===== src/rtl/cpu_hold_pkg.sv =====
// Shared types and defaults for the CPU-side HOLD/HLDA responder (8237 DMA bus handover).
package cpu_hold_pkg;

    localparam int DEF_CNT_W    = 16;
    localparam int DEF_MAX_HOLD = 1024;

    typedef enum logic [1:0] {
        RUN    = 2'd0,
        DRAIN  = 2'd1,
        HELD   = 2'd2,
        RESUME = 2'd3
    } hold_state_t;

    typedef struct packed {
        logic hlda;
        logic bus_grant;
        logic pc_hold;
        logic bubble_id;
    } hold_ctl_t;

    // Moore output decode; applied to the next state so the outputs come straight off flops.
    function automatic hold_ctl_t decode_state(input logic [1:0] st);
        hold_ctl_t c;
        c           = '0;
        c.pc_hold   = (st != RUN);
        c.bubble_id = (st != RUN);
        c.hlda      = (st == HELD);
        c.bus_grant = (st == HELD);
        return c;
    endfunction

endpackage


===== src/rtl/cpu_hold_ctrl_if.sv =====
// Handshake bundle between the pipeline/DMA side and the hold controller.
interface cpu_hold_ctrl_if #(
    parameter int CNT_W = 16
) ();
    logic             hrq;
    logic             mem_op_ex;
    logic             mem_op_mem;
    logic             hlda;
    logic             bus_grant;
    logic             pc_hold;
    logic             bubble_id;
    logic [CNT_W-1:0] hold_count;
    logic             hold_timeout;

    modport master (
        output hrq, mem_op_ex, mem_op_mem,
        input  hlda, bus_grant, pc_hold, bubble_id, hold_count, hold_timeout
    );

    modport slave (
        input  hrq, mem_op_ex, mem_op_mem,
        output hlda, bus_grant, pc_hold, bubble_id, hold_count, hold_timeout
    );
endinterface


===== src/rtl/cpu_hold_ctrl.sv =====
// HOLD/HLDA responder: drains EX/MEM memory ops, then hands the data bus to the DMA.
// Optional HELD-duration watchdog enabled by defining HOLD_WDOG_EN.
module cpu_hold_ctrl
    import cpu_hold_pkg::*;
#(
    parameter int CNT_W    = DEF_CNT_W,
    parameter int MAX_HOLD = DEF_MAX_HOLD
) (
    input logic             clk,
    input logic             rst,
    cpu_hold_ctrl_if.slave  bus
);

    localparam logic [1:0] ST_RUN    = RUN;
    localparam logic [1:0] ST_DRAIN  = DRAIN;
    localparam logic [1:0] ST_HELD   = HELD;
    localparam logic [1:0] ST_RESUME = RESUME;

    logic [1:0]       state_q;
    logic [1:0]       state_d;
    hold_ctl_t        ctl_q;
    hold_ctl_t        ctl_d;
    logic [CNT_W-1:0] count_q;
    logic [CNT_W-1:0] count_d;

    always_comb begin
        state_d = state_q;
        case (state_q)
            ST_RUN: begin
                if (bus.hrq) state_d = ST_DRAIN;
            end
            ST_DRAIN: begin
                // A dropped request wins over a pipe that happens to be empty.
                if (!bus.hrq)
                    state_d = ST_RUN;
                else if (!bus.mem_op_ex && !bus.mem_op_mem)
                    state_d = ST_HELD;
            end
            ST_HELD: begin
                if (!bus.hrq) state_d = ST_RESUME;
            end
            ST_RESUME: begin
                state_d = ST_RUN;
            end
            default: begin
                state_d = ST_RUN;
            end
        endcase
    end

    assign ctl_d = decode_state(state_d);

    always_comb begin
        count_d = count_q;
        if (state_q == ST_DRAIN && state_d == ST_HELD)
            count_d = '0;
        else if (state_q == ST_HELD && count_q != '1)
            count_d = count_q + CNT_W'(1);
    end

    always_ff @(posedge clk or posedge rst) begin
        if (rst) begin
            state_q <= ST_RUN;
            ctl_q   <= '0;
            count_q <= '0;
        end else begin
            state_q <= state_d;
            ctl_q   <= ctl_d;
            count_q <= count_d;
        end
    end

`ifdef HOLD_WDOG_EN
    localparam logic [CNT_W:0] LIMIT = (CNT_W+1)'(MAX_HOLD);

    logic timeout_q;

    // Sticky flag only; the grant continues until the DMA drops hrq.
    always_ff @(posedge clk or posedge rst) begin
        if (rst)
            timeout_q <= 1'b0;
        else if (state_q == ST_HELD && {1'b0, count_d} >= LIMIT)
            timeout_q <= 1'b1;
    end

    assign bus.hold_timeout = timeout_q;
`else
    assign bus.hold_timeout = 1'b0;
`endif

    assign bus.hlda       = ctl_q.hlda;
    assign bus.bus_grant  = ctl_q.bus_grant;
    assign bus.pc_hold    = ctl_q.pc_hold;
    assign bus.bubble_id  = ctl_q.bubble_id;
    assign bus.hold_count = count_q;

endmodule


===== src/flat_wrapper.sv =====
// flat-port wrapper written by rule: the top's interface ports become plain ports
module cpu_hold_ctrl_flat import cpu_hold_pkg::*;
#(
    parameter int CNT_W    = DEF_CNT_W,
    parameter int MAX_HOLD = DEF_MAX_HOLD
)
  (clk, rst, bus_hrq, bus_mem_op_ex, bus_mem_op_mem, bus_hlda, bus_bus_grant, bus_pc_hold, bus_bubble_id, bus_hold_count, bus_hold_timeout);
  cpu_hold_ctrl_if #(.CNT_W(CNT_W)) bus_i ();
  input logic clk;
  input logic rst;
  input wire logic [$bits(bus_i.hrq)-1:0] bus_hrq;
  input wire logic [$bits(bus_i.mem_op_ex)-1:0] bus_mem_op_ex;
  input wire logic [$bits(bus_i.mem_op_mem)-1:0] bus_mem_op_mem;
  output wire logic [$bits(bus_i.hlda)-1:0] bus_hlda;
  output wire logic [$bits(bus_i.bus_grant)-1:0] bus_bus_grant;
  output wire logic [$bits(bus_i.pc_hold)-1:0] bus_pc_hold;
  output wire logic [$bits(bus_i.bubble_id)-1:0] bus_bubble_id;
  output wire logic [$bits(bus_i.hold_count)-1:0] bus_hold_count;
  output wire logic [$bits(bus_i.hold_timeout)-1:0] bus_hold_timeout;
  assign bus_i.hrq = bus_hrq;
  assign bus_i.mem_op_ex = bus_mem_op_ex;
  assign bus_i.mem_op_mem = bus_mem_op_mem;
  assign bus_hlda = bus_i.hlda;
  assign bus_bus_grant = bus_i.bus_grant;
  assign bus_pc_hold = bus_i.pc_hold;
  assign bus_bubble_id = bus_i.bubble_id;
  assign bus_hold_count = bus_i.hold_count;
  assign bus_hold_timeout = bus_i.hold_timeout;
  cpu_hold_ctrl #(.CNT_W(CNT_W), .MAX_HOLD(MAX_HOLD)) u_core (.clk(clk), .rst(rst), .bus(bus_i));
endmodule

===== config.mk =====
export PLATFORM = asap7
export DESIGN_NAME = cpu_hold_ctrl_flat
export DESIGN_NICKNAME = d
export VERILOG_FILES = /design/src/rtl/cpu_hold_pkg.sv /design/src/rtl/cpu_hold_ctrl_if.sv /design/src/rtl/cpu_hold_ctrl.sv /design/src/flat_wrapper.sv
export SDC_FILE = /design/constraint.sdc
export NUM_CORES = 1
export LEC_CHECK = 0
export ABC_AREA = 1
export BUFFER_PORTS_ARGS = -buffer_cell BUFx2_ASAP7_75t_R
export CORE_MARGIN = 1.5
export CORE_UTILIZATION = 40
export CORNER = TC
export DETAILED_ROUTE_END_ITERATION = 7
export PLACE_DENSITY = 0.6
export SLEW_MARGIN = 20
export SYNTH_ARGS = -nofsm -noshare
export SYNTH_HDL_FRONTEND = slang
export SYNTH_SLANG_ARGS = --single-unit

===== constraint.sdc =====
# times in ps, capacitances in fF
create_clock -name clk -period 260 [get_ports clk]
set_input_delay 39 -clock clk [delete_from_list [all_inputs] [get_ports clk]]
set_output_delay 39 -clock clk [all_outputs]
set_load 2 [all_outputs]

### Yosys cells after proc, flatten, opt, wreduce, memory -nomap -nowiden

Index checks and enable logic that the tools add are counted.

| storage, ports and cells | value |
|---|---|
| bits in registers | 20 |
| input port bits | 5 |
| output and inout port bits | 21 |
| word-level logic and storage cells | 25 |

| cells by class | value |
|---|---|
| add/subtract/negate cells | 1 |
| equality and inequality tests | 5 |
| muxes and demuxes | 7 |
| reduce and logical (&&, ||, !) cells | 8 |

Operator list:

| cell | count |
|---|---|
| 16-bit 2-to-1 mux | 2 |
| 16-bit by 1-bit adder with 16-bit output, second input constant | 1 |
| 16-bit inequality test, second input constant | 1 |
| 2-bit 2-to-1 mux | 4 |
| 2-bit case mux with 4 select lines | 1 |
| 2-bit == test, second input constant | 3 |
| 2-bit nonzero test | 2 |
| 1-bit logical AND | 3 |
| 2-bit by 1-bit == test with 1-bit output, second input constant | 1 |
| 1-bit logical NOT | 2 |
| 2-bit logical NOT | 1 |

### Longest topological paths before layout

Gate-level depths: netlist of the first run.

| logic depth | value |
|---|---|
| depth after elaboration | 8 |
| gate-level depth with buffers | 8 |
| depth with buffers taken out | 7 |

### Least setup slack after synthesis of the first run

No wires, ideal clock.

| timing | value |
|---|---|
| path type | register to register |
| start | register u_core.count_q[0] (netlist: u_core.bus.hold_count[0]) |
| end | register u_core.count_q[13] (netlist: u_core.bus.hold_count[13]) |
| setup time | 28.2 ps |
| arrival time | 229.9 ps |
| data required time | 231.8 ps |
| setup slack | 1.9 ps |
| stages on the path, launching flop included | 8 |
| buffers on the path | 1 |
| clock period less this slack | 258.1 ps |
| cell sequence | DFFASRHQNx1 -> NOR2x2 -> NAND2x2 -> NOR2x1 -> AOI21x1 -> BUFx6f -> OAI21x1 -> OAI21x1 |

| on the way | value |
|---|---|
| longest elaborated chain between the ends | 3 |
| elaborated cells between the ends (all ways) | 6 |
| classes of those cells | add/sub: 1; eq/ne: 1; mux: 2; reduce/logical: 2 |

RTL lines:

| element | line | text |
|---|---|---|
| start: declaration | cpu_hold_ctrl.sv:23 | `logic [CNT_W-1:0] count_q;` |
| start signal: assignment | cpu_hold_ctrl.sv:69 | `count_q <= count_d;` |
| 16-bit by 1-bit adder with 16-bit output or 16-bit inequality test (tied branches) | cpu_hold_ctrl.sv:58, cpu_hold_ctrl.sv:57 |  |
| 16-bit 2-to-1 mux or 1-bit logical AND (tied branches) | cpu_hold_ctrl.sv:57 | `else if (state_q == ST_HELD && count_q != '1)` |
| 16-bit 2-to-1 mux or 2-bit nonzero test (tied branches) | -- |  |

Parallel ways exist; a longest one is shown, timed or not. The select of a mux whose other input is x is not followed.
A chain may end at the register's enable or synchronous reset.

### Final worst setup path of the first run

| timing | value |
|---|---|
| start | register u_core.count_q[5] (netlist: u_core.bus.hold_count[5]) |
| end | register u_core.count_q[15] (netlist: u_core.bus.hold_count[15]) |

The elaborated chain is that of the path after synthesis.

==> impl_metrics.env, run 1 <==
export IMPL_status="completed"
export IMPL_fillers=271
export IMPL_drtIter0Drc=11
export IMPL_cts_tree="built"
export IMPL_htreeDepth=1
export IMPL_worst_pin_slew_ps=174
export IMPL_p_leak_nw=20.3
export IMPL_arrival_ps=282
export IMPL_cts_root_buf="BUFx2"
export IMPL_hold_viol=0
export IMPL_clk_latency_ps=48
export IMPL_drv_slew=0
export IMPL_cts_resized=0
export IMPL_period_share_pct=96.3
export IMPL_synth_compound_area_share_pct=18.9
export IMPL_place_gp_congestion=0.507
export IMPL_cts_path_max_buffers=2
export IMPL_ys_types=22
export IMPL_required_ps=292
export IMPL_wl_per_cell_um=1.42
export IMPL_synth_fa_ha_area_share_pct=0
export IMPL_period_needed_ps=250
export IMPL_io_pins=26
export IMPL_diodes=0
export IMPL_hold_path_class="input pin to register"
export IMPL_path_class="register to register"
export IMPL_area_growth_pct=29.9
export IMPL_die_h_um=10.2
export IMPL_cp_max_fo=8
export IMPL_ys_ff_latch=20
export IMPL_dp_hpwl_um=329
export IMPL_worstHoldStart="bus_hrq"
export IMPL_initial_core_util_pct=41.1
export IMPL_clock_skew_ps=3.90
export IMPL_maxCapViolCount=0
export IMPL_preCtsSetupSlack_ps=7.18
export IMPL_crit_start="u_core.bus.hold_count[5]$_DFFE_PP0P_"
export IMPL_fmax_ghz=3.99
export IMPL_cts_inserted_buffers=3
export IMPL_nNetsFinal=236
export IMPL_synthCells=164
export IMPL_cp_end_kind="register"
export IMPL_whs_ps=24.1
export IMPL_regArea_um2=7.58
export IMPL_crit_chain="NOR2x2 -> NAND2x2 -> NOR2x1 -> AOI21x1 -> BUFx3 -> OAI21x1 -> NAND2x1"
export IMPL_synth_area_per_cell_um2=0.126
export IMPL_num_vias=1449
export IMPL_dr_pass1_iters=2
export IMPL_maxSlewHeadroom_pct=45.7
export IMPL_dieArea_um2=104
export IMPL_cp_start_kind="register"
export IMPL_multiInputGateArea_um2=11.0
export IMPL_fp_row_count=26
export IMPL_synth_seq_area_share_pct=36.8
export IMPL_grt_pass1_wl_um=652
export IMPL_setup_viol=0
export IMPL_final_cell_mix="37 x NOR2x1, 28 x INVx1, 27 x BUFx2"
export IMPL_cts_sinks=20
export IMPL_synth_comb_area_leader="simple AND/OR/NAND/NOR gates"
export IMPL_grt_max_degree=21
export IMPL_grt_pass1_vias=1406
export IMPL_final_common_cell="NOR2x1"
export IMPL_yosys_warnings=1
export IMPL_setup_ws_ps=9.63
export IMPL_crit_reg2reg_launch="u_core.bus.hold_count[5]$_DFFE_PP0P_"
export IMPL_max_stage_delay_ps=79
export IMPL_syn_cell_area_um2=20.6
export IMPL_portBuffers=24
export IMPL_wirelength_um=400
export IMPL_core_um2=50.0
export IMPL_route_detailed_drc=0
export IMPL_viasPerCell=5.14
export IMPL_synth_area_top_cells="DFFASRHQNx1 37%, NOR2x1 16%, NAND2x1 7.6%, OAI21x1 7.4%, AOI21x1 6.2%"
export IMPL_synthDominantCellAreaShare_pct=36.8
export IMPL_irDropWorstVdd_uv=2600
export IMPL_yosys_area_share_xor_xnor_pct=3.12
export IMPL_synth_largest_area_cell="DFFASRHQNx1"
export IMPL_worst_path_max_delay_cell="DFFASRHQNx1"
export IMPL_grt_ovfl_total=0
export IMPL_drive_gt1_share_pct=30.9
export IMPL_yosys_area_share_simple_pct=31.5
export IMPL_detail_route_antenna_nets=0
export IMPL_pwr_density_cell_nw_per_um2=15100
export IMPL_cts_clk_slew_worst_paths_ps=37
export IMPL_gr_usage_all_layers_pct=5.07
export IMPL_die_x_um=10.2
[kinds of logic after synthesis]
family / Yosys count
AOI/OAI and AO/OA: 34
xor gates and xnor gates: 4
buffers and inverters: 35
DFF: 20
other: 2
and+or+nand+nor: 69
[worst max-delay path, delay by kind of cell, from the launching register on]
kind	cells	cell delay (ps)
flops	1	79
buf+inv	1	33
compound gates	2	49
simple gates	4	71
[cell usage after synthesis]
| cell | number |
|---|---|
| NOR2x1 | 37 |
| INVx1 | 28 |
| DFFASRHQNx1 | 20 |
| NAND2x1 | 18 |
| OAI21x1 | 13 |
| AOI21x1 | 11 |
| AND2x2 | 6 |
| AO21x1 | 5 |
| BUFx2 | 4 |
| OA21x2 | 3 |
| XOR2x2 | 3 |
| AOI211x1 | 2 |
| BUFx6f | 2 |
| NAND2x2 | 2 |
| NOR2x2 | 2 |
| NOR3x1 | 2 |
| AND3x1 | 1 |
| BUFx3 | 1 |
| NAND3x1 | 1 |
| TIEHIx1 | 1 |
| TIELOx1 | 1 |
| XNOR2x2 | 1 |
[sequential cells by signal, summed over array words and instances, names as in the netlist]
name,flops
u_core.state_q,2
u_core.bus.hlda,1
u_core.bus.hold_count,16
u_core.bus.pc_hold,1
[stage by stage]
stage	total power [mW]	instance area, um2	instances	utilization [%]	setup TNS [ps]
final	0.404	26.7	282	53.4	0
after global routing	0.420	26.7	282	53.4	-0.228
after CTS	0.400	26.2	276	52.4	0
after detailed placement	0.346	25.8	272	51.6	0
after global placement	0.344	25.8	272	51.6	0
after floorplan	0.282	21.4	183	-	0
[cell type report]
cell class	count	area share, %
Tap cell	52	5.67
Timing Repair Buffer	50	15.3
Tie cell	21	3.44
Inverter	28	4.58
Clock buffer	4	1.47
Sequential cell	20	28.4
Multi-Input combinational cell	107	41.2
[path summary, 6_finish.rpt]
kind                                                          to  slack [ps]  cells past startpoint
min                                    u_core.bus.hlda$_DFF_PP0_          24                      3
max                        u_core.bus.hold_count[15]$_DFFE_PP0P_          10                      7
min reg2reg                u_core.bus.hold_count[11]$_DFFE_PP0P_          72                      2
min in group asynchronous            u_core.state_q[0]$_DFF_PP0_          28                      2
max in group asynchronous  u_core.bus.hold_count[10]$_DFFE_PP0P_         201                      2
max reg2reg                u_core.bus.hold_count[15]$_DFFE_PP0P_          10                      7
[timing repair]
action                                  in CTS  in global routing
hold buffers                                 0                  0
setup buffers                                0                  6
endpoints found under the setup margin       0                  6
[metal layers]
layer | wire (um) | up-vias | track usage, % | part of all wire (%)
M1 | - | 605 | - | -
M2 | 165 | 781 | 11.1 | 41
M3 | 197 | 45 | 10.1 | 49
M4 | 23 | 18 | 1.40 | 5.8
M5 | 14 | 0 | 2.12 | 3.5
M6 | 0 | 0 | 0 | 0
M7 | 0 | - | 0 | 0
[where the power goes]
group | internal (mW) | switching [mW] | total (mW)
logic | 0.106 | 0.116 | 0.222
clock network | 0.0248 | 0.0298 | 0.0546
registers | 0.105 | 0.0220 | 0.127
(Power assumes the default switching activity.)
==> inputs of run 2 (changes only) <==
Settings changed: CORE_UTILIZATION 40 to 45, PLACE_DENSITY 0.6 to 0.66, RECOVER_POWER from default to 100.
==> impl_metrics.env, run 2 (same netlist as run 1, synthesis figures left out) <==
export IMPL_die_x_um=9.76
export IMPL_fillers=270
export IMPL_wirelength_um=385
export IMPL_dr_pass1_iters=2
export IMPL_maxSlewHeadroom_pct=44.7
export IMPL_drive_gt1_share_pct=28.2
export IMPL_cts_sinks=20
export IMPL_worstHoldStart="bus_hrq"
export IMPL_whs_ps=26.2
export IMPL_arrival_ps=276
export IMPL_htreeDepth=1
export IMPL_worst_r2r_setup_slack_ps=14
export IMPL_status="completed"
export IMPL_fp_row_count=24
export IMPL_drtIter0Drc=15
export IMPL_irDropWorstVdd_uv=2960
export IMPL_cts_inserted_buffers=3
export IMPL_final_cell_mix="41 x BUFx2, 36 x NOR2x1, 28 x INVx1"
export IMPL_hold_depth=3
export IMPL_grt_max_degree=21
export IMPL_clk_latency_ps=47
export IMPL_cp_max_fo=7
export IMPL_setup_ws_ps=13.6
export IMPL_core_um2=43.7
export IMPL_drv_slew=0
export IMPL_nNetsFinal=226
export IMPL_crit_reg2reg_launch="u_core.state_q[0]$_DFF_PP0_"
export IMPL_m4_usage_pct=1.72
export IMPL_route_detailed_drc=0
export IMPL_pwr_density_cell_nw_per_um2=14900
export IMPL_use_m2_pct=11.7
export IMPL_setup_tns_final_ps=0
export IMPL_grt_setup_unrepaired="no"
export IMPL_largest_reg_flops=16
export IMPL_hold_viol=0
export IMPL_num_vias=1458
export IMPL_die_h_um=9.76
export IMPL_m3_usage_pct=10.9
export IMPL_clock_skew_ps=3.93
export IMPL_regArea_um2=7.58
export IMPL_grt_pass1_vias=1401
export IMPL_wl_per_cell_um=1.44
export IMPL_placed_cell_area_um2=25.3
export IMPL_hold_end="u_core.bus.hlda$_DFF_PP0_"
export IMPL_required_ps=290
export IMPL_cts_hold_buf=0
export IMPL_p_leak_nw=17.8
export IMPL_worst_pin_slew_ps=177
export IMPL_period_needed_ps=246
export IMPL_grt_ovfl_total=0
export IMPL_multiInputGateArea_um2=11.1
export IMPL_dieArea_um2=95.3
export IMPL_detail_route_antenna_nets=0
export IMPL_portBuffers=24
export IMPL_maxCapViolCount=0
export IMPL_area_growth_pct=24.4
export IMPL_dp_hpwl_um=320
export IMPL_cp_end_kind="register"
export IMPL_cts_tree="built"
export IMPL_final_common_cell="BUFx2"
export IMPL_place_gp_congestion=0.483
export IMPL_rr_worst_depth=5
export IMPL_viasPerCell=5.44
export IMPL_cp_start_kind="register"
export IMPL_fmax_ghz=4.06
export IMPL_setup_viol=0
export IMPL_grt_most_used_layer="M2"
export IMPL_initial_core_util_pct=47.1
export IMPL_final_area_um2=25.6
export IMPL_path_class="register to register"
export IMPL_gr_usage_all_layers_pct=5.34
export IMPL_r2r_end="u_core.bus.hold_count[11]$_DFFE_PP0P_"
export IMPL_cts_root_buf="BUFx2"
export IMPL_cts_path_max_buffers=2
export IMPL_grt_pass1_wl_um=659
export IMPL_hold_path_class="input pin to register"
export IMPL_cts_clk_slew_worst_paths_ps=35
export IMPL_crit_start="u_core.state_q[0]$_DFF_PP0_"
export IMPL_diodes=0
export IMPL_preCtsSetupSlack_ps=9.89
export IMPL_period_share_pct=94.8
export IMPL_io_pins=26
-- run 2: cell count changes in the layout (fill, tap and decap cells not counted), sizes merged --
cell	previous run	this run
BUF	54	44
-- run 2: power breakdown --
group / total [mW] / switching (mW) / internal [mW]
clock network: 0.0532 / 0.0284 / 0.0248
registers: 0.128 / 0.0234 / 0.105
logic: 0.199 / 0.111 / 0.0885
-- run 2: worst max-delay path by stage --
stage | cells after the start | end
after CTS | 8 | u_core.bus.hold_count[15]$_DFFE_PP0P_
after floorplan | 7 | u_core.bus.hold_count[13]$_DFFE_PP0P_
after detailed placement | 7 | u_core.bus.hold_count[5]$_DFFE_PP0P_
final | 5 | u_core.bus.hold_count[11]$_DFFE_PP0P_
after global routing | 5 | u_core.bus.hold_count[11]$_DFFE_PP0P_
after global placement | 7 | u_core.bus.hold_count[5]$_DFFE_PP0P_
-- run 2: final cells by class --
cell class | count | area share [%]
Multi-Input combinational cell | 107 | 43.3
Sequential cell | 20 | 29.6
Timing Repair Buffer | 40 | 11.7
Tap cell | 48 | 5.47
Inverter | 28 | 4.78
Tie cell | 21 | 3.59
Clock buffer | 4 | 1.54
-- run 2: timing repair --
action                                  CTS  global route
endpoints found under the setup margin    0             5
setup buffers                             0             1
resized for setup                         0             1
hold endpoints to repair                  0             0
-- run 2: worst max-delay path, stage by stage, from the launching register on --
cell and delay (ps):
DFFASRHQNx1 74, NOR3x1 30, AND2x2 38, INVx1 41
OAI21x1 28, OAI21x1 16
-- run 2: metal layers --
layer / up-vias / wire length (um)
M4: 16 / 20
M5: 0 / 12
M2: 793 / 156
M1: 585 / -
M3: 64 / 196
M7: - / 0
M6: 0 / 0
-- run 2: stage by stage --
step / utilization (%) / cells / power [mW]
after detailed placement: 57.8 / 263 / 0.338
after global placement: 57.8 / 263 / 0.337
after CTS: 58.7 / 267 / 0.391
after global routing: 58.5 / 268 / 0.398
final: 58.5 / 268 / 0.381
after floorplan: - / 183 / 0.282
==> inputs of run 3 (changes only) <==
Settings changed: ABC_AREA 1 to default, CORE_MARGIN 1.5 to 3, CTS_CLUSTER_DIAMETER from default to 50, PLACE_DENSITY 0.66 to 0.67.
==> impl_metrics.env, run 3 <==
export IMPL_status="finished with violations"
export IMPL_violations="setup timing"
export IMPL_core_um2=34.3
export IMPL_grt_setup_unrepaired="yes"
export IMPL_wirelength_um=402
export IMPL_top_layer="M5"
export IMPL_ys_top_cells_by_count="21 x INVx1, 20 x DFFASRHQNx1, 9 x AO21x1"
export IMPL_m4_length_um=43
export IMPL_portBuffers=24
export IMPL_initial_core_util_pct=48.9
export IMPL_die_h_um=12.1
export IMPL_ys_ff_latch=20
export IMPL_arrival_ps=318
export IMPL_cts_clk_slew_worst_paths_ps=32
export IMPL_dp_hpwl_um=335
export IMPL_worst_path_max_delay_cell="DFFASRHQNx1"
export IMPL_ys_types=31
export IMPL_period_needed_ps=288
export IMPL_dp_cells=224
export IMPL_dieArea_um2=146
export IMPL_gr_usage_all_layers_pct=3.22
export IMPL_cts_sinks=20
export IMPL_async_flop_share_pct=100
export IMPL_p_leak_nw=18.7
export IMPL_synth_area_per_cell_um2=0.137
export IMPL_cp_start_kind="register"
export IMPL_area_growth_pct=34.2
export IMPL_setup_viol=16
export IMPL_fillers=203
export IMPL_seq_power_share_pct=40.0
export IMPL_hold_path_class="input pin to register"
export IMPL_grt_pass1_wl_um=615
export IMPL_fp_row_count=21
export IMPL_final_common_cell="BUFx2"
export IMPL_synth_area_top_cells="DFFASRHQNx1 45%, INVx1 5.5%, AO21x1 4.7%, AND3x1 4.2%, OAI21x1 4.2%"
export IMPL_maxSlewHeadroom_pct=47.0
export IMPL_pwr_density_cell_nw_per_um2=10900
export IMPL_grt_max_degree=21
export IMPL_syn_cell_area_um2=16.8
export IMPL_io_pins=26
export IMPL_final_cell_mix="41 x BUFx2, 21 x INVx1, 20 x DFFASRHQNx1, 20 x TIEHIx1, 13 x BUFx3"
export IMPL_wl_m3_um=196
export IMPL_drive_gt1_share_pct=39.7
export IMPL_detail_route_antenna_nets=0
export IMPL_synth_seq_area_share_pct=45.3
export IMPL_fin_cells=231
export IMPL_cts_root_buf="BUFx2"
export IMPL_p_sw_share_pct=39.7
export IMPL_place_gp_congestion=0.498
export IMPL_crit_chain="OR3x1 -> OR5x1 -> BUFx3 -> OA21x2 -> NAND2x1 -> AND3x1"
export IMPL_dr_pass1_iters=3
export IMPL_htreeDepth=1
export IMPL_clk_latency_ps=46
export IMPL_path_class="register to register"
export IMPL_maxCapViolCount=0
export IMPL_nNetsFinal=196
export IMPL_synthFlopType="DFFASRHQNx1"
export IMPL_p_comb_share_pct=44.4
export IMPL_grt_ovfl_total=0
export IMPL_synthDominantCellAreaShare_pct=45.3
export IMPL_drtIter0Drc=48
export IMPL_yosys_warnings=1
export IMPL_diodes=0
export IMPL_period_share_pct=111
export IMPL_die_x_um=12.1
export IMPL_p_int_uw=147
export IMPL_post_synth_top_count_cell="INVx1"
export IMPL_cts_tree="built"
export IMPL_largest_reg_flops=16
export IMPL_required_ps=290
export IMPL_cp_max_fo=6
export IMPL_max_stage_delay_ps=70
export IMPL_cts_path_max_buffers=2
export IMPL_clock_skew_ps=3.75
export IMPL_cts_inserted_buffers=3
export IMPL_fmax_ghz=3.47
export IMPL_route_detailed_drc=0
export IMPL_synthCells=122
export IMPL_pwr_share_clk_pct=15.6
export IMPL_viasPerCell=5.84
export IMPL_worst_pin_slew_ps=170
export IMPL_grt_pass1_vias=1283
export IMPL_synth_largest_area_cell="DFFASRHQNx1"
export IMPL_wl_m2_um=139
export IMPL_irDropWorstVdd_uv=3650
export IMPL_hold_viol=0
export IMPL_num_vias=1348
export IMPL_cp_end_kind="register"
export IMPL_switchingPower_uw=97.1
export IMPL_setup_ws_ps=-28.5
export IMPL_path_delay_family="simple AND/OR/NAND/NOR gates"
export IMPL_drv_slew=0
export IMPL_setup_tns_final_ps=-301
export IMPL_wl_per_cell_um=1.74
export IMPL_worst_path_buf_inv=1
run 3: final timing paths:
check                                                startpoint                                    to  slack, ps  depth (start not counted)
min reg2reg                u_core.bus.hold_count[5]$_DFFE_PP0P_  u_core.bus.hold_count[5]$_DFFE_PP0P_         72                          2
max                        u_core.bus.hold_count[2]$_DFFE_PP0P_  u_core.bus.hold_count[4]$_DFFE_PP0P_        -28                          6
max in group asynchronous                                   rst  u_core.bus.hold_count[7]$_DFFE_PP0P_        199                          2
min in group asynchronous                                   rst           u_core.state_q[0]$_DFF_PP0_         30                          2
max reg2reg                u_core.bus.hold_count[2]$_DFFE_PP0P_  u_core.bus.hold_count[4]$_DFFE_PP0P_        -28                          6
min                                                     bus_hrq           u_core.state_q[0]$_DFF_PP0_         18                          3
run 3: timing repair:
| item | CTS | global route |
|---|---|---|
| hold buffers | 0 | 1 |
| endpoints found under the setup margin | 16 | 16 |
| cloned | 0 | 0 |
| hold endpoints to repair | 0 | 1 |
| setup buffers | 1 | 2 |
| gates resized for setup | 1 | 0 |
| pin swaps | 10 | 4 |
run 3: cell type report:
| class | instances | area [um2] | share of cell area [%] |
|---|---|---|---|
| sequential | 20 | 7.58 | 33.7 |
| multi-input combinational | 72 | 7.57 | 33.7 |
| timing repair buffer | 52 | 4.05 | 18.0 |
| tap | 42 | 1.22 | 5.45 |
| inverter | 21 | 0.919 | 4.09 |
| tie | 21 | 0.919 | 4.09 |
| clock buffer | 3 | 0.219 | 0.973 |
run 3: per-layer routing:
layer	global-route usage, %	vias to the layer above
M2	6.11	731
M6	0	0
M7	0	-
M3	6.49	71
M5	1.26	0
M4	1.88	18
M1	-	528
run 3: power by group through the flow:
stage / Clock, mW / Sequential [mW] / Combinational [mW]
6_report: 0.0382 / 0.0978 / 0.108
3_3_place_gp: 0 / 0.100 / 0.111
4_1_cts: 0.0397 / 0.0982 / 0.113
3_5_place_dp: 0 / 0.100 / 0.112
5_1_grt: 0.0420 / 0.0987 / 0.115
2_1_floorplan: 0 / 0.106 / 0.0609
run 3: cells by family (layout without fill, tap and decap cells):
logic type | after synthesis | count (layout) | share of synthesized area [%]
AOI/OAI and AO/OA | 31 | 31 | 20.7
buffers and inverters | 28 | 76 | 9.40
DFF | 20 | 20 | 45.3
other | 2 | 21 | 0.522
and+or+nand+nor | 41 | 41 | 24.1
run 3: worst reg2reg max path, delay by kind of cell (launching register included):
family	cells	stage delay, ps
compound gates	1	34
flops	1	70
simple gates	4	141
buf+inv	1	28
run 3: per-stage QoR:
step	instance area (um2)	power, mW	hold slack [ps]	util, %	setup slack [ps]
after floorplan	17.6	0.167	34.7	-	-40.2
after global placement	22.0	0.211	56.6	64.2	-26.4
after detailed placement	22.0	0.212	57.9	64.2	-28.8
after CTS	22.4	0.251	1.17	65.4	-28.8
after global routing	22.5	0.256	14.8	65.6	-36.6
final	22.5	0.244	18.0	65.6	-28.5
